$ cat config.mk
export PLATFORM = asap7
export DESIGN_NAME = frame_stat
export DESIGN_NICKNAME = d
export VERILOG_FILES = /design/src/rtl/contrast_pkg.sv /design/src/rtl/axis_skid_buffer.sv /design/src/rtl/frame_stat.sv
export SDC_FILE = /design/constraint.sdc
export NUM_CORES = 1
export LEC_CHECK = 0
export ABC_AREA = 1
export ABC_CLOCK_PERIOD_IN_PS = 910
export BUFFER_PORTS_ARGS = -buffer_cell BUFx2_ASAP7_75t_R
export CORE_MARGIN = 2.5
export CORE_UTILIZATION = 60
export CORNER = WC
export DETAILED_ROUTE_END_ITERATION = 16
export PLACE_DENSITY = 0.81
export SLEW_MARGIN = 20
export SYNTH_ARGS = -nofsm -noshare
export SYNTH_HDL_FRONTEND = slang
export SYNTH_SLANG_ARGS = --single-unit
$ cat constraint.sdc
# times in ps, capacitances in fF
create_clock -name clk -period 910 [get_ports clk]
set_input_delay 136.5 -clock clk [delete_from_list [all_inputs] [get_ports clk]]
set_output_delay 136.5 -clock clk [all_outputs]
set_load 5 [all_outputs]
$ cat src/rtl/contrast_pkg.sv
// Shared types and sizing helpers for the frame statistics / contrast path.
package contrast_pkg;

  typedef enum logic {
    WAIT_SOF = 1'b0,
    IN_FRAME = 1'b1
  } fs_state_e;

  // Width of a full-frame pixel sum that can never wrap.
  function automatic int sum_width(input int dw, input int fw, input int fh);
    return dw + $clog2(fw * fh);
  endfunction

endpackage

$ cat src/rtl/axis_skid_buffer.sv
// Two-entry AXI-Stream skid buffer: registered s_tready, 1-cycle latency,
// full throughput, output held stable while stalled.
module axis_skid_buffer #(
  parameter int DATA_WIDTH = 8
) (
  input  logic                  clk,
  input  logic                  rst_n,
  input  logic [DATA_WIDTH-1:0] s_tdata_i,
  input  logic                  s_tuser_i,
  input  logic                  s_tlast_i,
  input  logic                  s_tvalid_i,
  output logic                  s_tready_o,
  output logic [DATA_WIDTH-1:0] m_tdata_o,
  output logic                  m_tuser_o,
  output logic                  m_tlast_o,
  output logic                  m_tvalid_o,
  input  logic                  m_tready_i
);

  localparam int BW = DATA_WIDTH + 2;

  logic [BW-1:0] out_q, out_d, skid_q, skid_d;
  logic          out_vld_q, out_vld_d, skid_vld_q, skid_vld_d, rdy_q;
  logic          in_fire, out_fire;
  logic [BW-1:0] in_beat;

  assign in_beat  = {s_tuser_i, s_tlast_i, s_tdata_i};
  assign in_fire  = s_tvalid_i && rdy_q;
  assign out_fire = out_vld_q && m_tready_i;

  always_comb begin
    out_d      = out_q;
    out_vld_d  = out_vld_q;
    skid_d     = skid_q;
    skid_vld_d = skid_vld_q;
    if (skid_vld_q) begin
      // Upstream is stalled while the skid slot is full; only drain it.
      if (out_fire) begin
        out_d      = skid_q;
        skid_vld_d = 1'b0;
      end
    end else if (in_fire) begin
      if (!out_vld_q || out_fire) begin
        out_d     = in_beat;
        out_vld_d = 1'b1;
      end else begin
        skid_d     = in_beat;
        skid_vld_d = 1'b1;
      end
    end else if (out_fire) begin
      out_vld_d = 1'b0;
    end
  end

  always_ff @(posedge clk or negedge rst_n) begin
    if (!rst_n) begin
      out_q      <= '0;
      out_vld_q  <= 1'b0;
      skid_q     <= '0;
      skid_vld_q <= 1'b0;
      rdy_q      <= 1'b0;
    end else begin
      out_q      <= out_d;
      out_vld_q  <= out_vld_d;
      skid_q     <= skid_d;
      skid_vld_q <= skid_vld_d;
      rdy_q      <= !skid_vld_d;
    end
  end

  assign s_tready_o = rdy_q;
  assign m_tvalid_o = out_vld_q;
  assign m_tuser_o  = out_q[BW-1];
  assign m_tlast_o  = out_q[BW-2];
  assign m_tdata_o  = out_q[DATA_WIDTH-1:0];

endmodule

$ cat src/rtl/frame_stat.sv
// Video pass-through that gathers per-frame min/max/sum and flags
// line/frame framing errors on the accepted input beats.
module frame_stat
  import contrast_pkg::*;
#(
  parameter  int DATA_WIDTH   = 8,
  parameter  int FRAME_WIDTH  = 640,
  parameter  int FRAME_HEIGHT = 512,
  localparam int SUM_W        = sum_width(DATA_WIDTH, FRAME_WIDTH, FRAME_HEIGHT)
) (
  input  logic                  clk,
  input  logic                  rst_n,
  input  logic [DATA_WIDTH-1:0] s_axis_tdata_i,
  input  logic                  s_axis_tuser_i,
  input  logic                  s_axis_tlast_i,
  input  logic                  s_axis_tvalid_i,
  output logic                  s_axis_tready_o,
  output logic [DATA_WIDTH-1:0] m_axis_tdata_o,
  output logic                  m_axis_tuser_o,
  output logic                  m_axis_tlast_o,
  output logic                  m_axis_tvalid_o,
  input  logic                  m_axis_tready_i,
  output logic                  stat_valid_o,
  output logic [DATA_WIDTH-1:0] stat_min_o,
  output logic [DATA_WIDTH-1:0] stat_max_o,
  output logic [SUM_W-1:0]      stat_sum_o,
  output logic                  err_short_line_o,
  output logic                  err_long_line_o,
  output logic                  err_early_sof_o,
  output logic                  err_no_sof_o
);

  localparam int CW = $clog2(FRAME_WIDTH) + 1;
  localparam int RW = $clog2(FRAME_HEIGHT) + 1;

  axis_skid_buffer #(.DATA_WIDTH(DATA_WIDTH)) u_skid (
    .clk        (clk),
    .rst_n      (rst_n),
    .s_tdata_i  (s_axis_tdata_i),
    .s_tuser_i  (s_axis_tuser_i),
    .s_tlast_i  (s_axis_tlast_i),
    .s_tvalid_i (s_axis_tvalid_i),
    .s_tready_o (s_axis_tready_o),
    .m_tdata_o  (m_axis_tdata_o),
    .m_tuser_o  (m_axis_tuser_o),
    .m_tlast_o  (m_axis_tlast_o),
    .m_tvalid_o (m_axis_tvalid_o),
    .m_tready_i (m_axis_tready_i)
  );

  fs_state_e             state_q;
  logic [CW-1:0]         col_q, col_b, col_d;
  logic [RW-1:0]         row_q, row_b;
  logic [SUM_W-1:0]      sum_q, sum_b, sum_d;
  logic [SUM_W:0]        sum_ext;
  logic [DATA_WIDTH-1:0] min_q, min_b, min_d, max_q, max_b, max_d;
  logic                  acc_fire, sof, eol, short_ln, long_ln, last_row;

  logic                  stat_valid_q, err_short_q, err_long_q, err_early_q, err_nosof_q;
  logic [DATA_WIDTH-1:0] stat_min_q, stat_max_q;
  logic [SUM_W-1:0]      stat_sum_q;

  assign acc_fire = s_axis_tvalid_i && s_axis_tready_o;
  assign sof      = s_axis_tuser_i;
  assign eol      = s_axis_tlast_i;

  // A SOF beat accumulates on top of an empty frame, so SOF+EOL on one
  // beat naturally behaves as a SOF immediately followed by an EOL.
  always_comb begin
    col_b    = sof ? '0 : col_q;
    row_b    = sof ? '0 : row_q;
    sum_b    = sof ? '0 : sum_q;
    min_b    = sof ? '1 : min_q;
    max_b    = sof ? '0 : max_q;
    col_d    = (col_b == CW'(FRAME_WIDTH)) ? col_b : col_b + CW'(1);
    sum_ext  = {1'b0, sum_b} + {{(SUM_W + 1 - DATA_WIDTH){1'b0}}, s_axis_tdata_i};
    sum_d    = sum_ext[SUM_W] ? '1 : sum_ext[SUM_W-1:0];
    min_d    = (s_axis_tdata_i < min_b) ? s_axis_tdata_i : min_b;
    max_d    = (s_axis_tdata_i > max_b) ? s_axis_tdata_i : max_b;
    short_ln = eol && (col_d < CW'(FRAME_WIDTH));
    long_ln  = !eol && (col_b == CW'(FRAME_WIDTH - 1));
    last_row = (row_b == RW'(FRAME_HEIGHT - 1));
  end

  always_ff @(posedge clk or negedge rst_n) begin
    if (!rst_n) begin
      state_q      <= WAIT_SOF;
      col_q        <= '0;
      row_q        <= '0;
      sum_q        <= '0;
      min_q        <= '0;
      max_q        <= '0;
      stat_valid_q <= 1'b0;
      stat_min_q   <= '0;
      stat_max_q   <= '0;
      stat_sum_q   <= '0;
      err_short_q  <= 1'b0;
      err_long_q   <= 1'b0;
      err_early_q  <= 1'b0;
      err_nosof_q  <= 1'b0;
    end else begin
      stat_valid_q <= 1'b0;
      err_short_q  <= 1'b0;
      err_long_q   <= 1'b0;
      err_early_q  <= 1'b0;
      err_nosof_q  <= 1'b0;
      if (acc_fire) begin
        if (state_q == WAIT_SOF && !sof) begin
          err_nosof_q <= 1'b1;
        end else begin
          err_early_q <= (state_q == IN_FRAME) && sof;
          err_short_q <= short_ln;
          err_long_q  <= long_ln;
          sum_q       <= sum_d;
          min_q       <= min_d;
          max_q       <= max_d;
          if (eol) begin
            col_q <= '0;
            if (last_row) begin
              stat_valid_q <= 1'b1;
              stat_min_q   <= min_d;
              stat_max_q   <= max_d;
              stat_sum_q   <= sum_d;
              row_q        <= '0;
              sum_q        <= '0;
              state_q      <= WAIT_SOF;
            end else begin
              row_q   <= row_b + RW'(1);
              state_q <= IN_FRAME;
            end
          end else begin
            col_q   <= col_d;
            row_q   <= row_b;
            state_q <= IN_FRAME;
          end
        end
      end
    end
  end

  assign stat_valid_o     = stat_valid_q;
  assign stat_min_o       = stat_min_q;
  assign stat_max_o       = stat_max_q;
  assign stat_sum_o       = stat_sum_q;
  assign err_short_line_o = err_short_q;
  assign err_long_line_o  = err_long_q;
  assign err_early_sof_o  = err_early_q;
  assign err_no_sof_o     = err_nosof_q;

endmodule

After elaboration in Yosys (flattened, before gate mapping)
Index checks and enable logic that the tools add are counted.
- register bits after elaboration: 136
- output and inout port bits: 60
- add/subtract/negate cells: 3
- order comparisons: 3
- eq/ne operators: 5
- mux-type cells: 39
- bitwise logic cells: 4
- reductions and logical operators: 19
- operator list (kind ; count):
    $mux 27 ; 4
    $mux 10 ; 7
    $mux 11 ; 3
    $mux 8 ; 4
    $add 27x8->28 ; 1
    $eq 11x10->1 const B ; 2
    $mux 1 ; 21
    $add 11x1->11 const B ; 1
    $lt 11x10->1 const B ; 1
    $add 10x1->10 const B ; 1
    $eq 10x9->1 const B ; 1
    $reduce_and 3->1 ; 3
    $gt 8x8->1 ; 1
    $lt 8x8->1 ; 1
    $logic_and 1x1->1 ; 6
    $reduce_bool 2->1 ; 3
    $logic_not 1->1 ; 4
    $ne 2x2->1 const B ; 2
    $not 1->1 ; 4
    $reduce_and 4->1 ; 1
    $reduce_and 2->1 ; 1
    $logic_or 1x1->1 ; 1

Logic depth before layout (Yosys ltp)
Gate-level depths: netlist of the first run.
- depth in word-level cells: 7
- mapped depth: 15
- mapped depth without buffers: 13

Cells and area by module
Synthesis of the first run repeated with hierarchy kept, for this count alone.
- cells, all modules: 1020
- area total of the unflattened synthesis: 133.247 µm²
- modules (own cells, without submodules) (module ; instances ; cells an instance ; area an instance (µm²) ; sequential area each (µm²)):
    frame_stat ; 1 ; 883 ; 113.826 ; 42.836
    axis_skid_buffer ; 1 ; 137 ; 19.421 ; 8.719

Worst setup path after synthesis of the first run
No wires, ideal clock.
- path kind: input-to-reg
- start: in s_axis_tuser_i
- end: reg sum_q[12]
- library setup time: 38.1 ps
- data arrival time: 587.3 ps
- slack: 284.6 ps
- stages: 15
- path buffers: 2
- cell sequence: BUFx6f > BUFx6f > NOR2x1 > NAND2x1 > INVx1 > FAx1 > INVx1 > NAND3x1 > AOI21x1 > NAND2x1 > NAND2x1 > NAND2x1 > XNOR2x2 > NOR2x1 > OAI21x1
- word-level cells in the longest chain between the ends: 5
- elaborated cells on any way between the ends: 11
- those cells by class: 1 x add/sub; 1 x eq/ne; 5 x mux; 1 x bitwise; 3 x reduce/logical
- ends and longest elaborated chain (item ; line ; RTL):
    from (decl) ; frame_stat.sv:14 ; input logic s_axis_tuser_i,
    $mux 27 ; frame_stat.sv:72 ; sum_b = sof ? '0 : sum_q;
    $add 27x8->28 ; frame_stat.sv:76 ; sum_ext = {1'b0, sum_b} + {{(SUM_W + 1 - DATA_WIDTH){1'b0}}, s_axis_tdata_i};
    $mux 27 ; frame_stat.sv:77 ; sum_d = sum_ext[SUM_W] ? '1 : sum_ext[SUM_W-1:0];
    $mux 27 ; frame_stat.sv:119 ; if (last_row) begin
    $mux 27 ; frame_stat.sv:117 ; if (eol) begin
    to (signal assigned) ; frame_stat.sv:114 ; sum_q <= sum_d;
    to (decl) ; frame_stat.sv:54 ; logic [SUM_W-1:0] sum_q, sum_b, sum_d;
Parallel ways exist; a longest one is shown, timed or not.
A chain may end at the register's enable or synchronous reset.

Worst setup path in the final report of the first run
- start: in s_axis_tuser_i
- end: reg stat_sum_q[12], in the netlist stat_sum_o[12]
- word-level cells in the longest chain between the ends: 4
- elaborated cells on any way between the ends: 9
- those cells by class: 1 x add/sub; 1 x eq/ne; 3 x mux; 1 x bitwise; 3 x reduce/logical
- ends and longest elaborated chain (item ; line ; RTL):
    parallel branches: the longest is 4 deep, another holds $add 27x8->28 ; n/a ;
    to (signal assigned) ; frame_stat.sv:123 ; stat_sum_q <= sum_d;
    to (decl) ; frame_stat.sv:61 ; logic [SUM_W-1:0] stat_sum_q;
Parallel ways; which one is timed is not known.

==> metrics.md, run 1 <==
| Metric | Value |
|---|---|
| Outcome | `completed` |
| Synth Instances | `1039` |
| Total die area | `394 µm²` |
| Shortest period the worst path allows | `653 ps` |
| FF+latch count, synth | `136` |
| Post-layout net count | `1239` |
| Hpwl dp | `1930 µm` |
| Power per cell area | `3450 mW/mm²` |
| Final core occ | `0.693` |
| P_leak | `1510 nW` |
| Total track usage | `0.0807` |
| FMAX | `1530 MHz` |
| Layout cell share with drive strength beyond 1 | `0.194` |
| Critical R2R Capture | `row_q[7]` |
| M3 wire length | `1340 µm` |
| Max cap viols | `0` |
| Post-synth ARST share | `1.00` |
| Worst Setup SP | `s_axis_tuser_i` |
| M2 Usage GRT | `0.183` |
| Routed M2 length | `920 µm` |
| Avg Cell Area, Syn | `0.127 µm²` |
| Max FO, Critical Path | `19` |
| TritonCTS buffer count | `17` |
| Routing usage on M3 | `0.170` |
| Die H | `19.9 µm` |
| CTS Hold Bufs | `0` |
| Top cell type's share of synthesized area | `0.389` |
| Maximum clock path buffer count | `2` |
| Iter 0 DRT Violations | `179` |
| WL/cell | `1.92 µm` |
| Required time worst endpoint | `987 ps` |
| Worst skew pair latency | `129 ps` |
| Initial Util | `0.614` |
| Area grow syn2layout | `12.9%` |
| # diodes | `0` |
| Fillers | `1202` |
| Most common cell in the netlist | `INVx1` |
| Reg2Reg Depth | `8` |
| Setup bufs post-CTS | `0` |
| PortBufs | `73` |
| Synth cell count leaders | `190 x INVx1, 136 x DFFASRHQNx1, 128 x NOR2x1` |
| Slew Limit Fails | `0` |
| Worst reg2reg setup slack | `264 ps` |
| H-tree Lvls | `4` |
| M4 Usage GRT | `0.0206` |
| Unique masters post-synth | `37` |
| Cell taking the most area after synthesis | `DFFASRHQNx1` |
| Clock slew at reported path FFs | `26 ps` |
| Critical Path End Type | `flip-flop` |
| Setup TNS | `0 ps` |
| Worst Setup EP | `stat_sum_o[12]` |
| Unrepaired setup endpoints after global routing | `false` |
| Worst relative slew slack | `0.284` |
| Largest cells by area after synthesis | `DFFASRHQNx1 39%, NOR2x1 8.5%, OAI21x1 7.0%` |
| Final period util | `0.718` |
| Clock skew | `13.3 ps` |
| Die width | `19.9 µm` |
| Mapped Area | `132 µm²` |
| Worst R2R Start | `u_skid.s_tready_o` |
| Hold Vio Cnt, Final | `0` |
| First-pass GRT wire length | `4180 µm` |
| Crit path kind | `in2reg` |
| Largest net degree at the start of global routing | `75` |
| Final Setup Violations | `0` |
| Vias per cell | `6.78` |
| I/O Pins | `74` |
| Global route hottest layer | `M2` |
| CP arrival | `730 ps` |
| Via count | `9117` |
| Placer Congestion | `0.577` |
| CP Launch Type | `primary input` |
| Wirelength, routed | `2580 µm` |
| FP Rows | `54` |
| Yosys warns | `1` |
| Final ANT Viol Nets | `0` |
| Post-synthesis sequential area ratio | `0.389` |
| Placeable Area | `216 µm²` |
| Worst min path class | `in2async` |
| Worst vdd ir | `1.59 mV` |
| CTS Root Cell | `BUFx4` |
| Slew at the pin closest to its max-slew limit | `229 ps` |
| DR DRC count | `0` |
| Congestion Overflow GR | `0` |
| CTS tree | `done` |
| Routed wl M4 | `251 µm` |
| First-pass DRT Iterations | `3` |
| Vias in the first global route | `8379` |
| Ys flop type | `DFFASRHQNx1` |
| Post-cts resize count | `0` |
| CTS sink count | `136` |
## final cells by class
| cell class | instances | area, µm² | share of cell area |
|---|---|---|---|
| Timing Repair Buffer | 86 | 6.68 | 0.0447 |
| Clock inverter | 14 | 2.58 | 0.0173 |
| Inverter | 196 | 8.68 | 0.0581 |
| Multi-Input combinational cell | 651 | 67.3 | 0.450 |
| Clock buffer | 18 | 3.57 | 0.0239 |
| Tie cell | 136 | 5.95 | 0.0398 |
| Sequential cell | 136 | 51.6 | 0.345 |
| Tap cell | 108 | 3.15 | 0.0211 |
## per-stage QoR
stage               worst slack (ps)  instances  total power, mW  area (µm²)  hold slack [ps]
floorplan                        285       1174            0.355         138             79.0
global placement                 157       1311            0.374         143             82.6
detailed placement               138       1313            0.378         143             83.1
CTS                              260       1345            0.517         149             27.1
global route                     233       1345            0.534         149             22.9
finish                           257       1345            0.515         149             27.7
## sequential cells by signal, summed over array words and instances, names as in the netlist
signal,flops
u_skid.skid_vld_q,1
stat_max_o,8
col_q,11
u_skid.out_q,10
u_skid.m_tvalid_o,1
stat_valid_o,1
state_q,1
stat_min_o,8
max_q,8
stat_sum_o,27
err_short_line_o,1
sum_q,27
row_q,10
u_skid.s_tready_o,1
err_early_sof_o,1
min_q,8
err_no_sof_o,1
err_long_line_o,1
u_skid.skid_q,10
## cell families (layout without fill, tap and decap cells)
| kind of cell | after synthesis | in the layout | share of synthesized area |
|---|---|---|---|
| simple gates | 367 | 367 | 0.258 |
| compound gates | 254 | 254 | 0.214 |
| buf+inv | 251 | 314 | 0.102 |
| flops | 136 | 136 | 0.389 |
| xor+xnor | 26 | 26 | 0.0315 |
| fa+ha+maj | 4 | 4 | 0.00451 |
| other cells | 1 | 136 | 0.000330 |
## per-layer routing
layer  vias to the layer above  share of wire
M1                        3490              -
M4                          68          0.097
M6                           0              0
M5                           0          0.028
M7                           -              0
M2                        5038           0.36
M3                         521           0.52
## cell usage in the layout (no fill, tap or decap), drive strengths merged
master / synthesis / routed
FA: 1 / 1
OAI21: 79 / 79
AND5: 1 / 1
OR3: 14 / 14
NAND3: 10 / 10
OR5: 2 / 2
CKINVDC: 0 / 5
AOI22: 1 / 1
AND4: 4 / 4
TIEHI: 1 / 136
AO32: 19 / 19
OR2: 3 / 3
NAND2: 109 / 109
AOI21: 76 / 76
AOI211: 2 / 2
AND2: 60 / 60
MAJ: 3 / 3
INV: 196 / 205
BUF: 55 / 104
OAI22: 10 / 10
OA21: 11 / 11
NOR2: 135 / 135
NOR3: 6 / 6
OR4: 3 / 3
XOR2: 22 / 22
AND3: 20 / 20
AO21: 55 / 55
DFFASRHQN: 136 / 136
XNOR2: 4 / 4
OA22: 1 / 1
## where the power goes
group	internal [mW]	switching (mW)
Combinational	0.0767	0.127
Clock	0.0730	0.0657
Sequential	0.150	0.0211
Total	0.299	0.214
## worst max-delay path, cell delays in order
cell and delay (ps):
BUFx3 41, BUFx2 93, NOR2x1 39, NAND2x1 40, INVx1 31, FAx1 39
INVx1 40, NAND3x1 42, AOI21x1 38, NAND2x1 49, NAND2x1 31, NAND2x1 25
XNOR2x2 38, NOR2x1 20, AOI21x1 24
## worst min path at each step
stage / slack [ps] / cells past startpoint / startpoint / end
5_1_grt: 23 / 2 / m_axis_tready_i / u_skid.m_tvalid_o
3_3_place_gp: 83 / 1 / sum_q[7] / sum_q[7]
4_1_cts: 27 / 2 / m_axis_tready_i / u_skid.m_tvalid_o
6_report: 28 / 1 / rst_n / u_skid.out_q[4]
2_1_floorplan: 79 / 1 / sum_q[7] / sum_q[7]
3_5_place_dp: 83 / 1 / sum_q[7] / sum_q[7]
(Power assumes the default switching activity.)
==> run 2: changes to the inputs <==
--- a/config.mk
+++ b/config.mk
@@ -6,13 +6,13 @@
 export NUM_CORES = 1
 export LEC_CHECK = 0
 export ABC_AREA = 1
-export ABC_CLOCK_PERIOD_IN_PS = 910
+export ABC_CLOCK_PERIOD_IN_PS = 560
 export BUFFER_PORTS_ARGS = -buffer_cell BUFx2_ASAP7_75t_R
 export CORE_MARGIN = 2.5
-export CORE_UTILIZATION = 60
+export CORE_UTILIZATION = 55
 export CORNER = WC
 export DETAILED_ROUTE_END_ITERATION = 16
-export PLACE_DENSITY = 0.81
+export PLACE_DENSITY = 0.79
 export SLEW_MARGIN = 20
 export SYNTH_ARGS = -nofsm -noshare
 export SYNTH_HDL_FRONTEND = slang
==> constraint.sdc (replaced) <==
# times in ps, capacitances in fF
create_clock -name clk -period 560 [get_ports clk]
set_input_delay 84 -clock clk [delete_from_list [all_inputs] [get_ports clk]]
set_output_delay 84 -clock clk [all_outputs]
set_load 5 [all_outputs]
==> run 2 against run 1 <==
  * Non-clock buffer count grew 100
  * Via count is 5.2% higher
  * Register-to-register slack got worse by 220 ps
  * Sequential cell count is the same
  * Critical endpoint is now sum_q[12]
  * Utilization is 1.7 points lower
  * Power increased by 67%
  * Largest cell class unchanged
  * Cell count is 7.7% higher
  * Sequential share of layout area down 1.8 points
==> metrics.md, run 2 (same netlist as run 1, synthesis figures left out) <==
| Metric | Value |
|---|---|
| Outcome | `completed` |
| Clock slew at reported path FFs | `25 ps` |
| FP Rows | `56` |
| Vias in the first global route | `8683` |
| DR DRC count | `0` |
| TritonCTS buffer count | `17` |
| Hold Vio Cnt, Final | `0` |
| Reg2Reg Depth | `13` |
| Clock skew | `9.90 ps` |
| Largest net degree at the start of global routing | `79` |
| Hold_ws | `3.84 ps` |
| Max FO, Critical Path | `3` |
| Top Family by Delay on Critical Path | `simple AND/OR/NAND/NOR gates` |
| P_leak | `1700 nW` |
| Worst Setup EP | `sum_q[12]` |
| Final Setup Violations | `0` |
| Area grow syn2layout | `19.1%` |
| Slew Limit Fails | `0` |
| CP arrival | `612 ps` |
| Placer Congestion | `0.580` |
| H-tree Lvls | `4` |
| DP Cell Count | `1414` |
| Commonest non-fill, non-tap cell in the layout | `INVx1` |
| Total track usage | `0.0788` |
| FMAX | `1920 MHz` |
| Max cap viols | `0` |
| Shortest period the worst path allows | `521 ps` |
| First-pass DRT Iterations | `4` |
| Worst relative slew slack | `0.306` |
| CP Depth | `13` |
| Critical path's slowest cell | `DFFASRHQNx1` |
| Maximum clock path buffer count | `2` |
| Unrepaired setup endpoints after global routing | `false` |
| Via count | `9590` |
| Register Area | `51.6 µm²` |
| Final instance area | `158 µm²` |
| Vias per cell | `6.62` |
| Required time worst endpoint | `651 ps` |
| # diodes | `0` |
| Critical Path Max Stage Delay | `100 ps` |
| Buffer and inverter count on the worst path | `2` |
| Final ANT Viol Nets | `0` |
| CP cell instances | `NOR2x2, NAND2x2, INVx2, FAx1, INVx1, NAND3x1, AOI21x1, NAND2x1, NAND2x1, NAND2x1, XNOR2x2, NOR2x1, OAI21x1` |
| Layout cell share with drive strength beyond 1 | `0.257` |
| Worst reg2reg setup slack | `39 ps` |
| CTS sink count | `136` |
| Worst vdd ir | `3.65 mV` |
| WL/cell | `1.87 µm` |
| First-pass GRT wire length | `4340 µm` |
| Critical Path End Type | `flip-flop` |
| Post-DP Area | `151 µm²` |
| Worst Setup SP | `sum_q[0]` |
| Total power | `0.859 mW` |
| Crit path kind | `reg2reg` |
| Congestion Overflow GR | `0` |
| Total die area | `421 µm²` |
| Placeable Area | `234 µm²` |
| Critical R2R Capture | `sum_q[12]` |
| Iter 0 DRT Violations | `250` |
| Slew at the pin closest to its max-slew limit | `222 ps` |
| PortBufs | `73` |
| Hpwl dp | `2080 µm` |
| Most frequent CP cell | `NAND2x1` |
| Worst min path class | `in2async` |
| Final cell count without fillers | `1449` |
| Worst R2R Start | `sum_q[0]` |
| Area of the multi-input gates | `67.4 µm²` |
| Most frequent cells in the layout | `189 x INVx1, 162 x BUFx2, 136 x DFFASRHQNx1, 136 x TIEHIx1, 127 x NOR2x1` |
| Worst skew pair latency | `127 ps` |
| CTS tree | `done` |
| Wirelength, routed | `2700 µm` |
| Power per cell area | `5440 mW/mm²` |
| Initial Util | `0.567` |
| Die H | `20.5 µm` |
| Die width | `20.5 µm` |
| Final core occ | `0.676` |
| I/O Pins | `74` |
| Final period util | `0.930` |
| CP Launch Type | `flip-flop` |
| CTS Root Cell | `BUFx4` |
| Post-layout net count | `1339` |
| Fillers | `1199` |
## run 2: cell count changes in the layout (fill, tap and decap cells not counted), moves of 2 or more
cell	change
BUFx3	+4
BUFx2	+86
BUFx6f	+13
BUFx4f	-2
## run 2: area by class of cell
cell class              count  share of cell area
tie cells                 136              0.0377
repair buffers            186              0.0941
clock inverters            15              0.0171
inverters                 196              0.0551
clock buffers              17              0.0214
multi-input cells         651               0.427
flip-flops and latches    136               0.327
well taps                 112              0.0207
## run 2: repair_timing
item / CTS / global route
setup buffers: 0 / 0
resized for setup: 0 / 0
endpoints found under the hold margin: 77 / 0
hold buffers: 3 / 0
## run 2: metal layers
layer / part of all wire / vias up / track usage / wire (µm)
M1: - / 3690 / - / -
M2: 0.35 / 5281 / 0.178 / 956
M3: 0.51 / 554 / 0.165 / 1380
M4: 0.11 / 65 / 0.0246 / 298
M5: 0.024 / 0 / 0.0152 / 66
M6: 0 / 0 / 0 / 0
M7: 0 / - / 0 / 0
## run 2: worst min-delay path by stage
| stage | start | to | slack, ps | cells after the start |
|---|---|---|---|---|
| after floorplan | rst_n | col_q[0] | 56 | 0 |
| after global placement | sum_q[7] | sum_q[7] | 83 | 1 |
| after CTS | rst_n | stat_min_o[4] | 11 | 2 |
| after detailed placement | sum_q[7] | sum_q[7] | 82 | 1 |
| after global routing | rst_n | min_q[0] | 6 | 2 |
| final | rst_n | min_q[0] | 4 | 2 |
## run 2: power by group
group / total, mW / switching, mW / internal, mW / leakage (nW)
clock network: 0.222 / 0.108 / 0.113 / 98.0
registers: 0.277 / 0.0336 / 0.243 / 309
logic: 0.360 / 0.217 / 0.142 / 1290
## run 2: stage by stage
step,setup slack (ps),TNS [ps]
3_5_place_dp,-21.9,-772
4_1_cts,42.5,0
2_1_floorplan,2.14,0
5_1_grt,19.8,0
6_report,39.3,0
3_3_place_gp,-13.3,-357
